This run uses the IHP SG13G2 PDK with a modified .lib file. The gates' delay, capacitance and power values were changed, so the results differ from those of the original IHP SG13G2. The other PDK files (.lef, .gds, wire RC) are unchanged.

## src/rtl/hier_pipe_chain.sv

```systemverilog
// Elastic chain of DEPTH masked-AND stages feeding an inverting output register.
// Optional out_parity port/logic enabled by defining HIER_PIPE_PARITY_EN.
module hier_pipe_chain #(
    parameter int unsigned WIDTH = 8,
    parameter int unsigned DEPTH = 2
) (
    input  logic                       clk,
    input  logic                       rst,
    input  logic                       in_valid,
    output logic                       in_ready,
    input  logic [WIDTH-1:0]           in_data,
    input  logic [DEPTH*WIDTH-1:0]     in_mask,
    output logic                       out_valid,
    input  logic                       out_ready,
    output logic [WIDTH-1:0]           out_data,
`ifdef HIER_PIPE_PARITY_EN
    output logic                       out_parity,
`endif
    output logic [$clog2(DEPTH+2)-1:0] count
);

    localparam int unsigned CW = $clog2(DEPTH + 2);

    logic [DEPTH-1:0] valid_q;
    logic [DEPTH-1:0] valid_d;
    logic [DEPTH-1:0] stage_ld_c;
    logic [WIDTH-1:0] data_q [DEPTH];
    logic [WIDTH-1:0] data_d [DEPTH];

    logic             out_valid_q;
    logic             out_valid_d;
    logic [WIDTH-1:0] out_data_q;
    logic [WIDTH-1:0] out_data_d;
    logic [CW-1:0]    count_q;
    logic [CW-1:0]    count_d;
`ifdef HIER_PIPE_PARITY_EN
    logic             parity_q;
    logic             parity_d;
`endif

    logic out_ld_c;
    logic accept_c;
    logic emit_c;

    // A stage may load if it, or any stage downstream of it, has a bubble,
    // or if the output register is draining this cycle.
    always_comb begin
        logic ld;
        out_ld_c   = ~out_valid_q | out_ready;
        stage_ld_c = '0;
        for (int k = 0; k < DEPTH; k++) begin
            ld = out_ld_c;
            for (int j = 0; j < DEPTH; j++) begin
                if (j >= k && !valid_q[j]) begin
                    ld = 1'b1;
                end
            end
            stage_ld_c[k] = ld;
        end
    end

    assign in_ready = stage_ld_c[0] & ~rst;
    assign accept_c = in_valid & in_ready;
    assign emit_c   = out_valid_q & out_ready;

    // Stage advance: masks are applied at the moment each stage loads.
    always_comb begin
        valid_d = valid_q;
        data_d  = data_q;
        if (stage_ld_c[0]) begin
            valid_d[0] = in_valid;
            if (in_valid) begin
                data_d[0] = in_data & in_mask[0 +: WIDTH];
            end
        end
        for (int k = 1; k < DEPTH; k++) begin
            if (stage_ld_c[k]) begin
                valid_d[k] = valid_q[k-1];
                if (valid_q[k-1]) begin
                    data_d[k] = data_q[k-1] & in_mask[k*WIDTH +: WIDTH];
                end
            end
        end
    end

    // Output register and occupancy counter.
    always_comb begin
        out_valid_d = out_valid_q;
        out_data_d  = out_data_q;
`ifdef HIER_PIPE_PARITY_EN
        parity_d    = parity_q;
`endif
        if (out_ld_c) begin
            out_valid_d = valid_q[DEPTH-1];
            if (valid_q[DEPTH-1]) begin
                out_data_d = ~data_q[DEPTH-1];
`ifdef HIER_PIPE_PARITY_EN
                parity_d   = ^(~data_q[DEPTH-1]);
`endif
            end
        end

        count_d = count_q;
        case ({accept_c, emit_c})
            2'b10:   count_d = count_q + CW'(1);
            2'b01:   count_d = count_q - CW'(1);
            default: count_d = count_q;
        endcase
    end

    always_ff @(posedge clk) begin
        if (rst) begin
            valid_q     <= '0;
            out_valid_q <= 1'b0;
            out_data_q  <= '0;
            count_q     <= '0;
`ifdef HIER_PIPE_PARITY_EN
            parity_q    <= 1'b0;
`endif
        end else begin
            valid_q     <= valid_d;
            out_valid_q <= out_valid_d;
            out_data_q  <= out_data_d;
            count_q     <= count_d;
`ifdef HIER_PIPE_PARITY_EN
            parity_q    <= parity_d;
`endif
        end
    end

    // Stage payloads are qualified by valid_q, so they carry no reset.
    always_ff @(posedge clk) begin
        data_q <= data_d;
    end

    assign out_valid = out_valid_q;
    assign out_data  = out_data_q;
    assign count     = count_q;
`ifdef HIER_PIPE_PARITY_EN
    assign out_parity = parity_q;
`endif

endmodule

```

## config.mk

```make
export PLATFORM = ihp-sg13g2
export DESIGN_NAME = hier_pipe_chain
export DESIGN_NICKNAME = d
export VERILOG_FILES = /design/src/rtl/hier_pipe_chain.sv
export SDC_FILE = /design/constraint.sdc
export NUM_CORES = 1
export LEC_CHECK = 0
export BUFFER_PORTS_ARGS = -buffer_cell sg13g2_buf_2
export CAP_MARGIN = 5
export CORE_MARGIN = 20
export CORE_UTILIZATION = 55
export DETAILED_ROUTE_END_ITERATION = 16
export LIB_FILES = /design/modified/sg13g2_stdcell_typ_1p20V_25C.lib
export PLACE_DENSITY = 0.82
export SYNTH_ARGS = -nofsm -noshare
export SYNTH_HDL_FRONTEND = slang
export SYNTH_SLANG_ARGS = --single-unit
```

## constraint.sdc

```tcl
create_clock -name clk -period 1.4 [get_ports clk]
set_clock_uncertainty 0.05 [all_clocks]
set_input_delay 0.21 -clock clk [delete_from_list [all_inputs] [get_ports clk]]
set_output_delay 0.21 -clock clk [all_outputs]
set_load 0.03 [all_outputs]
```

## ihp-sg13g2_excerpts/config.mk

```make
# From ihp-sg13g2/config.mk (excerpt)
# The design's config.mk overrides what is set with ?=.
export DONT_USE_CELLS += \
sg13g2_lgcp_1 \
sg13g2_sighold \
sg13g2_slgcp_1 \
sg13g2_dfrbp_2
export CORE_MARGIN ?= 17.5
export PLACE_DENSITY ?= 0.65
export MIN_ROUTING_LAYER    ?= Metal2
export MAX_ROUTING_LAYER    ?= Metal5
```

## ihp-sg13g2_excerpts/tech.lef

```lef
# From ihp-sg13g2/lef/sg13g2_tech.lef (excerpt)
LAYER Metal1
  TYPE ROUTING ;
  DIRECTION HORIZONTAL ;
  PITCH 0.42 ;
  WIDTH 0.16 ;
END Metal1
LAYER Metal2
  TYPE ROUTING ;
  DIRECTION VERTICAL ;
  PITCH 0.48 ;
  WIDTH 0.20 ;
END Metal2
LAYER Metal3
  TYPE ROUTING ;
  DIRECTION HORIZONTAL ;
  PITCH 0.42 ;
  WIDTH 0.20 ;
END Metal3
LAYER Metal4
  TYPE ROUTING ;
  DIRECTION VERTICAL ;
  PITCH 0.48 ;
  WIDTH 0.20 ;
END Metal4
LAYER Metal5
  TYPE ROUTING ;
  DIRECTION HORIZONTAL ;
  PITCH 0.42 ;
  WIDTH 0.20 ;
END Metal5
# From ihp-sg13g2/lef/sg13g2_stdcell.lef (excerpt)
SITE CoreSite
  CLASS CORE ;
  SIZE 0.48 BY 3.78 ;
END CoreSite
```

## ihp-sg13g2_excerpts/setRC.tcl

```tcl
# From ihp-sg13g2/setRC.tcl (excerpt)
# Resistance in kohm and capacitance in pF, per um of wire. Final timing uses extracted values instead.
set_layer_rc -layer Metal2 -resistance 2.53519E-03 -capacitance 1.69121E-04
set_layer_rc -layer Metal3 -resistance 1.54329E-03 -capacitance 1.82832E-04
set_layer_rc -layer Metal4 -resistance 6.31424E-04 -capacitance 1.66454E-04
set_layer_rc -layer Metal5 -resistance 6.84051E-04 -capacitance 8.57431E-05
set_wire_rc -signal -resistance 2.07259E-03 -capacitance 1.73072E-04
set_wire_rc -clock -resistance 2.48603E-03 -capacitance 1.44812E-04
```

## ihp-sg13g2_excerpts/modified/cells.lib

```liberty
/* modified .lib (not the original values) */
/* Excerpt of the modified library that the flow read. Cells: for some kinds of gate, the type with
   the most total area after synthesis of the first run. Some cells of the worst setup path after
   layout of the first run are included. Some of that path's arcs have their delay table, with only
   the index points near the path's slews and loads. The other tables are samples, cut to their
   first index points. Other cells, attributes and tables are omitted. */
/* /design/modified/sg13g2_stdcell_typ_1p20V_25C.lib (modified) */
library (sg13g2_stdcell_typ_1p20V_25C) {
  delay_model : table_lookup;
  capacitive_load_unit (1,pf);
  leakage_power_unit : "1pW";
  time_unit : "1ns";
  voltage_unit : "1V";
  input_threshold_pct_fall : 50;
  input_threshold_pct_rise : 50;
  nom_voltage : 1.2;
  output_threshold_pct_fall : 50;
  output_threshold_pct_rise : 50;
  slew_lower_threshold_pct_fall : 20;
  slew_lower_threshold_pct_rise : 20;
  slew_upper_threshold_pct_fall : 80;
  slew_upper_threshold_pct_rise : 80;
  power_lut_template (POWER_7x7ds1) {
    variable_1 : input_transition_time;
    variable_2 : total_output_net_capacitance;
  }
  lu_table_template (TIMING_DELAY_7x7ds1) {
    variable_1 : input_net_transition;
    variable_2 : total_output_net_capacitance;
  }
  power_lut_template (passive_POWER_7x1ds1) {
    variable_1 : input_transition_time;
  }
  cell (sg13g2_a21oi_1) {
    area : 9.072;
    cell_leakage_power : 87.0025;
    pin (Y) {
      direction : "output";
      function : "!((A1*A2)+B1)";
      timing () {
        related_pin : "A1";
        timing_sense : negative_unate;
        timing_type : combinational;
        cell_rise (TIMING_DELAY_7x7ds1) {
          index_1 ("0.0186, 0.0966");
          index_2 ("0.001, 0.0234");
          values ( \
            "0.0314298, 0.119731", \
            "0.048674, 0.141479" \
          );
        }
      }
    }
    pin (A1) {
      direction : "input";
      capacitance : 0.00304406;
    }
    pin (A2) {
      direction : "input";
      capacitance : 0.00307998;
    }
    pin (B1) {
      direction : "input";
      capacitance : 0.00290707;
    }
  }
  cell (sg13g2_and2_1) {
    area : 9.072;
    cell_leakage_power : 99.0792;
    pin (X) {
      direction : "output";
      function : "(A*B)";
      timing () {
        related_pin : "A";
        timing_sense : positive_unate;
        timing_type : combinational;
        cell_rise (TIMING_DELAY_7x7ds1) {
          index_1 ("0.0186, 0.0966, 0.174");
          index_2 ("0.001, 0.0234");
          values ( \
            "0.0457453, 0.0932066", \
            "0.0679562, 0.116089", \
            "0.0825316, 0.131235" \
          );
        }
      }
    }
    pin (A) {
      direction : "input";
      capacitance : 0.00277139;
    }
    pin (B) {
      direction : "input";
      capacitance : 0.00276437;
    }
  }
  cell (sg13g2_buf_2) {
    area : 9.072;
    pin (X) {
      direction : "output";
      function : "A";
      timing () {
        related_pin : "A";
        timing_sense : positive_unate;
        timing_type : combinational;
        cell_fall (TIMING_DELAY_7x7ds1) {
          index_1 ("0.0186, 0.0966");
          index_2 ("0.001, 0.0468");
          values ( \
            "0.0445648, 0.0894746", \
            "0.07105, 0.116909" \
          );
        }
      }
    }
    pin (A) {
      direction : "input";
      capacitance : 0.00214779;
    }
  }
  cell (sg13g2_buf_8) {
    area : 23.5872;
    cell_leakage_power : 741.178;
    pin (X) {
      direction : "output";
      function : "A";
    }
    pin (A) {
      direction : "input";
      capacitance : 0.00702394;
    }
  }
  cell (sg13g2_dfrbpq_1) {
    area : 48.9888;
    cell_leakage_power : 433.939;
    pin (Q) {
      direction : "output";
      function : "IQ";
      timing () {
        related_pin : "CLK";
        timing_sense : non_unate;
        timing_type : rising_edge;
        cell_rise (TIMING_DELAY_7x7ds1) {
          index_1 ("0.0186, 0.0966");
          index_2 ("0.001, 0.0234");
          values ( \
            "0.104729, 0.148443", \
            "0.129902, 0.174" \
          );
        }
      }
    }
    pin (CLK) {
      direction : "input";
      capacitance : 0.00216035;
      internal_power () {
        rise_power (passive_POWER_7x1ds1) {
          index_1 ("0.0186, 0.0966, 0.174");
          values ( \
            "0.0110468, 0.0106605, 0.0106869" \
          );
        }
      }
    }
    pin (D) {
      direction : "input";
      capacitance : 0.0011073;
    }
    pin (RESET_B) {
      direction : "input";
      capacitance : 0.00396759;
    }
    ff (IQ,IQN) {
      clear : "RESET_B'";
      clocked_on : "CLK";
      next_state : "D";
    }
  }
  cell (sg13g2_inv_1) {
    area : 5.4432;
    cell_leakage_power : 47.2524;
    pin (Y) {
      direction : "output";
      function : "!(A)";
      timing () {
        related_pin : "A";
        timing_sense : negative_unate;
        timing_type : combinational;
        cell_rise (TIMING_DELAY_7x7ds1) {
          index_1 ("0.0186, 0.0966");
          index_2 ("0.001, 0.0234");
          values ( \
            "0.0178913, 0.0738603", \
            "0.0346551, 0.11082" \
          );
        }
      }
    }
    pin (A) {
      direction : "input";
      capacitance : 0.0025807;
    }
  }
  cell (sg13g2_mux2_1) {
    area : 18.144;
    cell_leakage_power : 152.73;
    pin (X) {
      direction : "output";
      function : "(!S*A0)+(S*A1)";
      timing () {
        related_pin : "A0";
        timing_sense : positive_unate;
        timing_type : combinational;
        cell_rise (TIMING_DELAY_7x7ds1) {
          index_1 ("0.0186, 0.0966");
          index_2 ("0.001, 0.0234, 0.039");
          values ( \
            "0.0723191, 0.136964, 0.177597", \
            "0.104828, 0.169777, 0.210499" \
          );
        }
      }
    }
    pin (A0) {
      direction : "input";
      capacitance : 0.00225225;
    }
    pin (A1) {
      direction : "input";
      capacitance : 0.00233653;
    }
    pin (S) {
      direction : "input";
      capacitance : 0.00409075;
    }
  }
  cell (sg13g2_nand2_1) {
    area : 7.2576;
    cell_leakage_power : 62.5591;
    pin (Y) {
      direction : "output";
      function : "!(A*B)";
      internal_power () {
        related_pin : "B";
        rise_power (POWER_7x7ds1) {
          index_1 ("0.0186, 0.0966");
          index_2 ("0.001, 0.0234");
          values ( \
            "0.0028005, 0.00301232", \
            "0.00258148, 0.00281688" \
          );
        }
      }
    }
    pin (A) {
      direction : "input";
      capacitance : 0.00279935;
    }
    pin (B) {
      direction : "input";
      capacitance : 0.00288878;
    }
  }
  cell (sg13g2_nand3b_1) {
    area : 12.7008;
    pin (Y) {
      direction : "output";
      function : "!(!A_N*B*C)";
      timing () {
        related_pin : "C";
        timing_sense : negative_unate;
        timing_type : combinational;
        cell_fall (TIMING_DELAY_7x7ds1) {
          index_1 ("0.0186, 0.0966, 0.174");
          index_2 ("0.001, 0.0234");
          values ( \
            "0.0650535, 0.212016", \
            "0.0920394, 0.245107", \
            "0.110084, 0.27327" \
          );
        }
      }
    }
    pin (A_N) {
      direction : "input";
      capacitance : 0.00215588;
    }
    pin (B) {
      direction : "input";
      capacitance : 0.0028839;
    }
    pin (C) {
      direction : "input";
      capacitance : 0.00290014;
    }
  }
  cell (sg13g2_nor2_1) {
    area : 7.2576;
    cell_leakage_power : 84.582;
    pin (Y) {
      direction : "output";
      function : "!(A+B)";
    }
    pin (A) {
      direction : "input";
      capacitance : 0.00246295;
    }
    pin (B) {
      direction : "input";
      capacitance : 0.00236444;
    }
  }
  cell (sg13g2_nor2b_1) {
    area : 9.072;
    pin (Y) {
      direction : "output";
      function : "!(A+!B_N)";
      timing () {
        related_pin : "B_N";
        timing_sense : positive_unate;
        timing_type : combinational;
        cell_fall (TIMING_DELAY_7x7ds1) {
          index_1 ("0.0186, 0.0966");
          index_2 ("0.001, 0.0234, 0.039");
          values ( \
            "0.0424287, 0.0813017, 0.106499", \
            "0.0664731, 0.106196, 0.13145" \
          );
        }
      }
    }
    pin (A) {
      direction : "input";
      capacitance : 0.00236802;
    }
    pin (B_N) {
      direction : "input";
      capacitance : 0.0018354;
    }
  }
  cell (sg13g2_o21ai_1) {
    area : 9.072;
    cell_leakage_power : 136.771;
    pin (Y) {
      direction : "output";
      function : "!((A1+A2)*B1)";
      timing () {
        related_pin : "A1";
        timing_sense : negative_unate;
        timing_type : combinational;
        cell_rise (TIMING_DELAY_7x7ds1) {
          index_1 ("0.0186, 0.0966, 0.174");
          index_2 ("0.001, 0.0234, 0.039");
          values ( \
            "0.0387681, 0.129704, 0.191971", \
            "0.055302, 0.148499, 0.21093", \
            "0.0660527, 0.164584, 0.227243" \
          );
        }
      }
      internal_power () {
        related_pin : "B1";
        rise_power (POWER_7x7ds1) {
          index_1 ("0.0186, 0.0966, 0.174");
          index_2 ("0.001, 0.0234");
          values ( \
            "0.00184697, 0.00240706", \
            "0.00167971, 0.00214965", \
            "0.00184142, 0.00199189" \
          );
        }
      }
    }
    pin (A1) {
      direction : "input";
      capacitance : 0.00370871;
    }
    pin (A2) {
      direction : "input";
      capacitance : 0.00367466;
    }
    pin (B1) {
      direction : "input";
      capacitance : 0.00353059;
    }
  }
  cell (sg13g2_or2_2) {
    area : 10.8864;
    pin (X) {
      direction : "output";
      function : "(A+B)";
      timing () {
        related_pin : "B";
        timing_sense : positive_unate;
        timing_type : combinational;
        cell_fall (TIMING_DELAY_7x7ds1) {
          index_1 ("0.0966, 0.174, 0.3294");
          index_2 ("0.001, 0.0468, 0.078");
          values ( \
            "0.148559, 0.22736, 0.2652", \
            "0.176515, 0.256731, 0.294816", \
            "0.219867, 0.303475, 0.341551" \
          );
        }
      }
    }
    pin (A) {
      direction : "input";
      capacitance : 0.00248065;
    }
    pin (B) {
      direction : "input";
      capacitance : 0.00230647;
    }
  }
  cell (sg13g2_or3_1) {
    area : 12.7008;
    cell_leakage_power : 71.9346;
    pin (X) {
      direction : "output";
      function : "(A+B+C)";
    }
    pin (A) {
      direction : "input";
      capacitance : 0.00262017;
    }
    pin (B) {
      direction : "input";
      capacitance : 0.00255291;
    }
    pin (C) {
      direction : "input";
      capacitance : 0.00242711;
    }
  }
  cell (sg13g2_tiehi) {
    area : 7.2576;
    cell_leakage_power : 55.7435;
    pin (L_HI) {
      direction : "output";
      function : "1";
    }
  }
  cell (sg13g2_xnor2_1) {
    area : 14.5152;
    cell_leakage_power : 173.343;
    pin (Y) {
      direction : "output";
      function : "!(A^B)";
      timing () {
        related_pin : "A";
        timing_sense : non_unate;
        timing_type : combinational;
        cell_rise (TIMING_DELAY_7x7ds1) {
          index_1 ("0.0186, 0.0966, 0.174");
          index_2 ("0.001, 0.0234, 0.039");
          values ( \
            "0.0473246, 0.162181, 0.240422", \
            "0.0712859, 0.190167, 0.268725", \
            "0.0861711, 0.214339, 0.293575" \
          );
        }
      }
    }
    pin (A) {
      direction : "input";
      capacitance : 0.00663371;
    }
    pin (B) {
      direction : "input";
      capacitance : 0.00600421;
    }
  }
}
```

(results with the modified .lib)
After elaboration in Yosys (flattened, before gate mapping)
Cells that the tools add are included.

cells by class
  add/subtract/negate cells = 2
  equal/unequal tests = 2
  muxes and demuxes = 4
  bitwise logic cells = 9
  reductions and logical operators = 4

operators with widths
  operator             count
  $and 8x8->8          2
  $not 8->8            1
  $reduce_and 2->1     3
  $pmux 2 s2           1
  $and 1x1->1          3
  $mux 1               3
  $add 2x1->2 const B  1
  $eq 2x1->1 const B   1
  $eq 2x2->1 const B   1
  $not 1->1            2
  $reduce_bool 2->1    1
  $sub 2x1->2 const B  1
  $or 1x1->1           1

storage, ports and cells
  register bits = 29
  bits of input ports = 28

Longest topological paths before layout
Gate-level depths: netlist of the first run.

  depth in word-level cells = 8
  depth in mapped cells = 6
  mapped depth without buffers = 4

Worst setup path after synthesis of the first run
Ideal clock, no wire load.

  path type = input port to output port
  start point = in out_ready
  end point = out in_ready
  arrival time = 0.646 ns
  required time = 1.140 ns
  path slack = 0.494 ns
  cell stages on the path = 3
  buffers on the path = 0
  path through = nand3b_1 > or2_2 > nor2b_1

on the way
  cells in the longest elaborated chain, start to end = 4

RTL lines
  item                 line  source
  from (decl)          14    input logic out_ready,
  $or 1x1->1           49    out_ld_c = ~out_valid_q | out_ready;
  $mux 1 (2 in a row)  54    if (j >= k && !valid_q[j]) begin
  $and 1x1->1          62    assign in_ready = stage_ld_c[0] & ~rst;
  to (decl)            10    output logic in_ready,

No other way between the ends.

Worst setup path after layout of the first run
  start point = reg out_valid_q, in the netlist out_valid
  end point = out in_ready

on the way
  cells in the longest elaborated chain, start to end = 5

RTL lines
  item                    line  source
  from (decl)             30    logic out_valid_q;
  from (signal assigned)  122   out_valid_q <= out_valid_d;
  $not 1->1               49
  $or 1x1->1              49
  $mux 1 (2 in a row)     54
  $and 1x1->1             62

No other way between the ends.

Cells and area after synthesis of the first run, for the excerpt's cell types
cells by type
  cell             count  area (um2)
  dfrbpq_1         29     1,420.7
  nand2_1          34     246.8
  o21ai_1          18     163.3
  and2_1           9      81.6
  nor2_1           10     72.6
  buf_8            3      70.8
  a21oi_1          3      27.2
  mux2_1           1      18.1
  nor2b_1          2      18.1
  inv_1            3      16.3
  xnor2_1          1      14.5
  nand3b_1         1      12.7
  or3_1            1      12.7
  or2_2            1      10.9
  tiehi            1      7.3
  other types (5)  14     128.8
  total            131    2,322.4

Cell delays on the worst setup path of the routed design of the first run
Loads are pin plus wire capacitance. Wire resistance can move a delay away from a plain table lookup.

launch
  path type = flip-flop to output port
  launch clock arrival = 0.1459 ns

arcs
  cell      timing arc  edge in and out  input wire delay (ns)  input slew (ns)  fanout  output load (pF)  cell delay (ns)
  dfrbpq_1  CLK -> Q    rise -> rise     0.0000                 0.0275           4       0.0151            0.1350
  nand3b_1  C -> Y      rise -> fall     0.0002                 0.0466           4       0.0185            0.1911
  or2_2     B -> X      fall -> fall     0.0002                 0.1871           2       0.0062            0.1894
  nor2b_1   B_N -> Y    fall -> fall     0.0000                 0.0419           1       0.0025            0.0523
  buf_2     A -> X      fall -> fall     0.0000                 0.0165           1       0.0322            0.0741

at the end point
  arrival time = 0.7886 ns
  required time = 1.1400 ns
  path slack = 0.3514 ns

(results with the modified .lib)
==> results of run 1 <==
==> cell usage after synthesis (all sizes together) <==
library cell	n	share of area (%)
nand2	35	11
dfrbpq	29	61
o21ai	18	7.0
nor2	10	3.1
and2	9	3.5
nor3	8	3.1
buf	6	4.0
a21oi	3	1.2
inv	3	0.70
nor2b	2	0.78
mux2	1	0.78
nand2b	1	0.39
nand3b	1	0.55
or2	1	0.47
or3	1	0.55
tiehi	1	0.31
xnor2	1	0.63
xor2	1	0.63
==> per-stage QoR <==
step	hold WS [ps]	utilization, %	worst slack, ps	area [um2]	cells
after floorplan	131	-	494	2530	159
after global placement	137	72.4	384	2840	199
after detailed placement	140	72.4	360	2840	199
after CTS	132	75.2	341	2950	211
after global routing	116	75.2	272	2950	211
final	130	75.2	351	2950	211
==> area by class of cell <==
class                      instances  area, um2  area share, %
clock buffer                      12        109           3.69
inverter                           3       16.3          0.554
multi-input combinational         92        786           26.7
sequential                        29       1420           48.2
tie                               29        210           7.14
timing repair buffer              46        405           13.7
==> sequential cells by signal (all words and copies together), names as in the netlist <==
name	flops
data_q	16
valid_q	2
out_data	8
out_valid	1
count	2
==> metal layers <==
metal / track usage (%) / share of wire, % / vias to the layer above
Metal3: 9.14 / 48 / 2
Metal4: 0 / 0.080 / 0
Metal5: 0 / 0 / -
Metal2: 13.0 / 51 / 416
Metal1: - / - / 573
==> kinds of logic (layout without fill, tap and decap cells) <==
| group | count (synthesis) | after routing | share of synthesized area [%] |
|---|---|---|---|
| muxes | 1 | 1 | 0.781 |
| and+or+nand+nor | 68 | 68 | 23.6 |
| xor gates and xnor gates | 2 | 2 | 1.25 |
| buffers and inverters | 9 | 61 | 4.69 |
| AOI/OAI and AO/OA | 21 | 21 | 8.20 |
| DFF | 29 | 29 | 61.2 |
| other | 1 | 29 | 0.313 |
==> power groups by stage <==
stage	Clock, mW	Combinational, mW	Sequential (mW)
2_1_floorplan	0	0.0758	1.24
3_3_place_gp	0	0.134	1.22
3_5_place_dp	0	0.138	1.22
4_1_cts	0.306	0.139	1.21
5_1_grt	0.346	0.155	1.22
6_report	0.301	0.139	1.21
==> worst max-delay path: stages, from the launching register on <==
cell and delay, ps:
dfrbpq_1 130, nand3b_1 190, or2_2 190, nor2b_1 50, buf_2 70
==> worst paths after layout <==
path           endpoint  slack, ps  cells past startpoint
max            in_ready        350                      4
min          valid_q[0]        130                      2
max reg2reg   data_q[8]        490                      5
min reg2reg   data_q[5]        140                      2
==> flow_summary.toml, run 1 <==
[cts]
clock_latency_ps = 150
cts_sinks = 29
cts_tree = "built"
cts_inserted_buffers = 9
ctsHoldBuffers = 0
path_clk_slew_ps = 30
root_buffer = "buf_2"
cts_max_level = 3
clk_path_buf_depth = 2
ctsResizeCount = 0
postCtsSetupBuffers = 0

[global_routing]
grt_max_degree = 9
grt_pass1_vias = 1087
track_usage_pct = 5.41
grt_overflow_total = 0
antenna_found_initial = 0
grt_first_pass_wirelength_mm = 6.16

[sta]
drv_fanout = 0
worst_pin_slew_ps = 194
timing.final.crit_period_ps = 1050
rsz0062_at_grt = "no"
drv_slew = 0
max_clock_freq_ghz = 0.954
tns_ps = 0
setup_viol = 0
hold_viol = 0
slew_headroom_pct = 92.3
period_share_pct = 74.9

[power_and_ir_drop]
power.density_nw_per_um2 = 561
p_sw_share_pct = 15.3
p_total_mw = 1.65
peakVddDrop_uv = 3910
p_int_mw = 1.40
clkPwrFrac_pct = 18.2
p_sw_mw = 0.252
power.leakage_nw = 72.3
combPwrFrac_pct = 8.4
p_seq_share_pct = 73.4

[critical_path]
crit_start = "out_valid"
crit_required_ps = 1140
crit_type = "reg -> out"
cp-start-kind = "flip-flop"
end_kind = "output pin"
critPathMaxFanout = 4
cp.arrival_ps = 790
worstReg2RegStart = "out_valid"

[synthesis]
ys_types = 20
avgSynthCellArea_um2 = 17.7
ys_warn_count = 1
synth_seq_area_share_pct = 61.2
synth_seq_cells = 29
synth.cell_area_um2 = 2320
syn_inst = 131

[routing]
metal4WireLength_um = 3
finalWirelength_mm = 3.76
wl_per_cell_um = 17.8
first_pass_iters = 4
drc = 0
vias_per_cell = 4.70
routed-wl-metal3_mm = 1.82
wl_metal2_mm = 1.93
vias = 991
antenna_left = 0
drt_iter0_drc = 34

[worst_hold_path]
min_from = "rst"
hold_class = "in -> reg"

[cells_and_area]
nFillCells = 178
area_growth_pct = 26.9
antennaDiodeCount = 0
drive_above_1_share_pct = 25.1
layout.nets = 238
most-common-layout-cells = "51 x buf_2, 34 x nand2_1, 29 x dfrbpq_1, 29 x tiehi, 18 x o21ai_1"
final_common_cell = "buf_2"

[die]
start_util_pct = 59.3
core-area_um2 = 3920
ios = 40
rows = 16
die_area_um2 = 11000
die_w_um = 105
tapCellCount = 0
fp.dieH_um = 105

[outcome]
status = "completed"

[placement]
hpwlAfterDp_mm = 3.05
portBuffers = 39
place_congestion = 0.574

[run]
max-cap-violations = 0
Power figures use the tool's default switching activity.
==> run 2: changes to the inputs <==
Settings changed: CORE_UTILIZATION 55 to 46, PLACE_DENSITY 0.82 to 0.73.
Clock period 1.4 ns to 0.9 ns, I/O delays scaled along.
(results with the modified .lib)
==> run 2 against run 1 <==
Routed wire length up 8.6%. Core utilization down 12 points. Power up 66%. Die area up 12%. Register-to-register slack worse by 390 ps. Cell count up 2.4%. Setup slack worse by 290 ps. Largest power group unchanged.
==> flow_summary.toml, run 2 (synthesis gave the netlist of run 1 again) <==
[die]
tapCellCount = 0
ios = 40
die_area_um2 = 12300
start_util_pct = 48.4
fp.dieH_um = 111
die_w_um = 111
core-area_um2 = 4800
rows = 18

[critical_path]
critPathMaxFanout = 4
cp-start-kind = "flip-flop"
rrSetupSlack_ps = 100
cp.arrival_ps = 650
worstReg2RegStart = "out_valid"
end_kind = "output pin"
crit_required_ps = 710
r2r-end = "data_q[14]"
crit_type = "reg -> out"
crit_start = "out_valid"
reg2regPathDepth = 6

[placement]
post-place-ws_ps = 46.3
place_congestion = 0.584
place_area_um2 = 2860
portBuffers = 39
hpwlAfterDp_mm = 3.33

[routing]
wl_metal2_mm = 2.28
metal4WireLength_um = 14
drt_iter0_drc = 29
vias = 1012
finalWirelength_mm = 4.08
drc = 0
wl_per_cell_um = 18.9
first_pass_iters = 4
antenna_left = 0
routed-wl-metal3_mm = 1.78
vias_per_cell = 4.69

[cells_and_area]
stdcell_area_um2 = 3040
drive_above_1_share_pct = 25.9
most-common-layout-cells = "44 x buf_2, 34 x nand2_1, 29 x tiehi"
layout.nets = 243
regArea_um2 = 1420
regMostFlops = "data_q"
area_growth_pct = 30.8
multi_input_comb_area_um2 = 786
largest_register_ffs = 16
antennaDiodeCount = 0
final_common_cell = "buf_2"
nFillCells = 250

[sta]
tns_ps = 0
fin_ws_ps = 61.5
setup_viol = 0
drv_fanout = 0
hold_viol = 0
drv_slew = 0
period_share_pct = 93.2
slew_headroom_pct = 94.5
worst_pin_slew_ps = 138
finalHoldWorstSlack_ps = 55.5
max_clock_freq_ghz = 1.19
timing.final.crit_period_ps = 838
rsz0062_at_grt = "no"

[cts]
cts_inserted_buffers = 9
clock_latency_ps = 140
root_buffer = "buf_4"
clk_path_buf_depth = 2
ctsHoldBuffers = 0
cts_sinks = 29
cts_max_level = 3
path_clk_slew_ps = 30
cts_tree = "built"

[power_and_ir_drop]
power.leakage_nw = 121
p_total_mw = 2.74
power.density_nw_per_um2 = 902
peakVddDrop_uv = 8030

[global_routing]
grt_max_degree = 9
track_usage_pct = 4.99
grt_pass1_vias = 1086
grt_overflow_total = 0
grt_first_pass_wirelength_mm = 6.50
antenna_found_initial = 0

[worst_hold_path]
min_from = "rst"
min_to = "valid_q[1]"
whs_path_depth = 2
hold_class = "in -> reg"

[run]
max-cap-violations = 0

[outcome]
status = "completed"
run 2: changes by cell type in the layout (fill, tap and decap cells not counted), sizes merged:
cell,delta
buf,+5
run 2: area by class of cell:
cell class	count	share of cell area (%)
repair buffers	51	14.6
inverters	3	0.538
tie cells	29	6.93
multi-input cells	92	25.9
flip-flops and latches	29	46.8
clock buffers	12	5.20
run 2: worst max-delay path by stage:
| stage | to | slack [ps] | cells after the start |
|---|---|---|---|
| 6_report | in_ready | 60 | 4 |
| 5_1_grt | in_ready | 10 | 4 |
| 4_1_cts | in_ready | 40 | 4 |
| 3_5_place_dp | data_q[14] | 50 | 6 |
| 3_3_place_gp | data_q[14] | 80 | 6 |
| 2_1_floorplan | in_ready | 80 | 3 |
run 2: report_power, final:
part           total, mW  switching (mW)  internal [mW]
clock network      0.627           0.259          0.368
logic              0.219           0.119          0.100
registers           1.89          0.0307           1.86
total               2.74           0.409           2.33
run 2: through the flow:
stage / std cells / utilization, %
after floorplan: 159 / -
after global placement: 202 / 59.6
after detailed placement: 202 / 59.6
after CTS: 215 / 63.1
after global routing: 216 / 63.3
final: 216 / 63.3
run 2: layer usage:
layer	part of all wire, %	track usage (%)
Metal2	56	12.6
Metal3	44	7.94
Metal4	0.34	0
Metal5	0	0
run 2: worst max-delay path, cell delays in order (launching register included):
cell,delay [ps]
dfrbpq_2,130
nand3b_1,110
or2_2,150
nor2b_1,50
buf_2,70
run 2: what timing repair did:
item / 4_1_cts / 5_1_grt
gates resized for setup: 0 / 1
setup buffers: 1 / 1
endpoints found under the setup margin: 1 / 1
pin swaps: 1 / 2
==> run 3: changes to the inputs <==
Settings changed: CORE_UTILIZATION 46 to 51, PLACE_DENSITY 0.73 to 0.77.
Clock period 0.9 ns to 0.8 ns, I/O delays scaled along.
(results with the modified .lib)
==> run 3 against run 2 <==
The run now ends with negative setup slack unresolved. Critical path type unchanged. Sequential share of layout area fell by 0.63 points. Core utilization rose by 8.1 points. Die area fell by 6.3%. Routed wire length rose by 3.0%. Non-clock buffer count rose by 9. Register-to-register slack got worse by 30 ps. Via count rose by 3.8%. Count of clock-buffer cells in the layout did not move. Critical endpoint unchanged. Combinational power rose by 19%. Clock power fell by 14%.
==> flow_summary.toml, run 3 (synthesis gave the netlist of run 1 again) <==
[placement]
place_congestion = 0.577
place_area_um2 = 2900
portBuffers = 39
placed_cells = 206
hpwlAfterDp_mm = 3.21

[die]
die_area_um2 = 11600
ios = 40
die_w_um = 107
rows = 17
start_util_pct = 53.8
tapCellCount = 0
core-area_um2 = 4320
fp.dieH_um = 107

[global_routing]
track_usage_pct = 5.63
grt_pass1_vias = 1109
antenna_found_initial = 0
grt_overflow_total = 0
grt_max_degree = 9
grt_first_pass_wirelength_mm = 6.67

[sta]
finalHoldWorstSlack_ps = 36.4
setup_viol = 1
tns_ps = -4.85
period_share_pct = 101
hold_viol = 0
drv_slew = 0
worst_pin_slew_ps = 89.9
slew_headroom_pct = 96.4
fin_ws_ps = -4.85
rsz0062_at_grt = "yes"
drv_fanout = 0
timing.final.crit_period_ps = 805
max_clock_freq_ghz = 1.24

[cts]
cts_tree = "built"
path_clk_slew_ps = 30
root_buffer = "buf_2"
clk_path_buf_depth = 2
clock_latency_ps = 150
cts_sinks = 29
cts_inserted_buffers = 9
cts_max_level = 3

[critical_path]
end_kind = "output pin"
crit_type = "reg -> out"
critPathMaxFanout = 2
worstReg2RegStart = "valid_q[1]"
crit_required_ps = 630
cp-start-kind = "flip-flop"
reg2regPathDepth = 7
cp.arrival_ps = 630
r2r-end = "data_q[3]"
rrSetupSlack_ps = 70

[routing]
finalWirelength_mm = 4.20
drc = 0
wl_metal2_mm = 2.30
first_pass_iters = 4
routed-wl-metal3_mm = 1.88
metal4WireLength_um = 23
vias_per_cell = 4.67
top_layer_used = "Metal4"
vias = 1050
antenna_left = 0
drt_iter0_drc = 29
wl_per_cell_um = 18.7

[worst_hold_path]
min_from = "rst"
whs_path_depth = 2
hold_class = "in -> reg"
min_to = "valid_q[1]"

[cells_and_area]
stdcell_area_um2 = 3080
multi_input_comb_area_um2 = 793
final_common_cell = "buf_2"
nFillCells = 207
instances_no_fill = 225
antennaDiodeCount = 0
regMostFlops = "data_q"
area_growth_pct = 32.7
most-common-layout-cells = "56 x buf_2, 32 x nand2_1, 29 x tiehi"
drive_above_1_share_pct = 28.4
layout.nets = 252
largest_register_ffs = 16
regArea_um2 = 1420

[power_and_ir_drop]
p_sw_share_pct = 15.8
p_int_mw = 2.46
power.density_nw_per_um2 = 950
combPwrFrac_pct = 8.9
peakVddDrop_uv = 8180
p_sw_mw = 0.464
p_seq_share_pct = 72.6
p_total_mw = 2.93
power.leakage_nw = 89.1
clkPwrFrac_pct = 18.5

[outcome]
status = "finished, violations left"
violations = "negative setup slack"

[run]
max-cap-violations = 0
## run 3: changes by cell type in the layout (fill, tap and decap cells not counted), sizes merged
cell,change
buf,+9
## run 3: metal layers
| metal | track usage (%) | vias to the layer above |
|---|---|---|
| Metal3 | 9.24 | 10 |
| Metal2 | 13.8 | 435 |
| Metal1 | - | 605 |
| Metal4 | 0 | 0 |
| Metal5 | 0 | - |
## run 3: cell type report
| cell class | count | area share [%] |
|---|---|---|
| sequential | 29 | 46.2 |
| multi-input combinational | 92 | 25.7 |
| timing repair buffer | 60 | 17.2 |
| tie | 29 | 6.83 |
| clock buffer | 12 | 3.53 |
| inverter | 3 | 0.530 |
## run 3: worst max path at each step
stage	start	to	slack, ps
4_1_cts	out_valid	in_ready	-10
6_report	valid_q[1]	in_ready	-5
2_1_floorplan	out_valid	in_ready	50
5_1_grt	valid_q[1]	in_ready	-70
3_5_place_dp	out_ready	data_q[8]	20
3_3_place_gp	out_ready	in_ready	40
## run 3: metrics by stage
step                      setup WS, ps  util [%]
after global placement            35.6      67.1
final                            -4.85      71.4
after detailed placement          15.6      67.1
after CTS                        -12.5      70.5
after global routing             -65.7      71.4
after floorplan                   45.9         -
## run 3: what timing repair did
action | in CTS | in global routing
pin swaps | 2 | 3
hold buffers | 0 | 0
gates resized for setup | 2 | 6
setup buffers | 4 | 3
setup endpoints to repair | 1 | 7
## run 3: worst max-delay path, stage by stage (launching register included)
cell and delay [ps]:
dfrbpq_2 130, nand3b_1 100, or2_2 150, nor2b_1 50, buf_4 60
## run 3: power by group through the flow
stage / logic, mW / clock network [mW] / registers, mW
2_1_floorplan: 0.133 / 0 / 2.17
3_3_place_gp: 0.242 / 0 / 2.14
3_5_place_dp: 0.249 / 0 / 2.14
4_1_cts: 0.254 / 0.556 / 2.12
5_1_grt: 0.291 / 0.631 / 2.13
6_report: 0.261 / 0.542 / 2.13
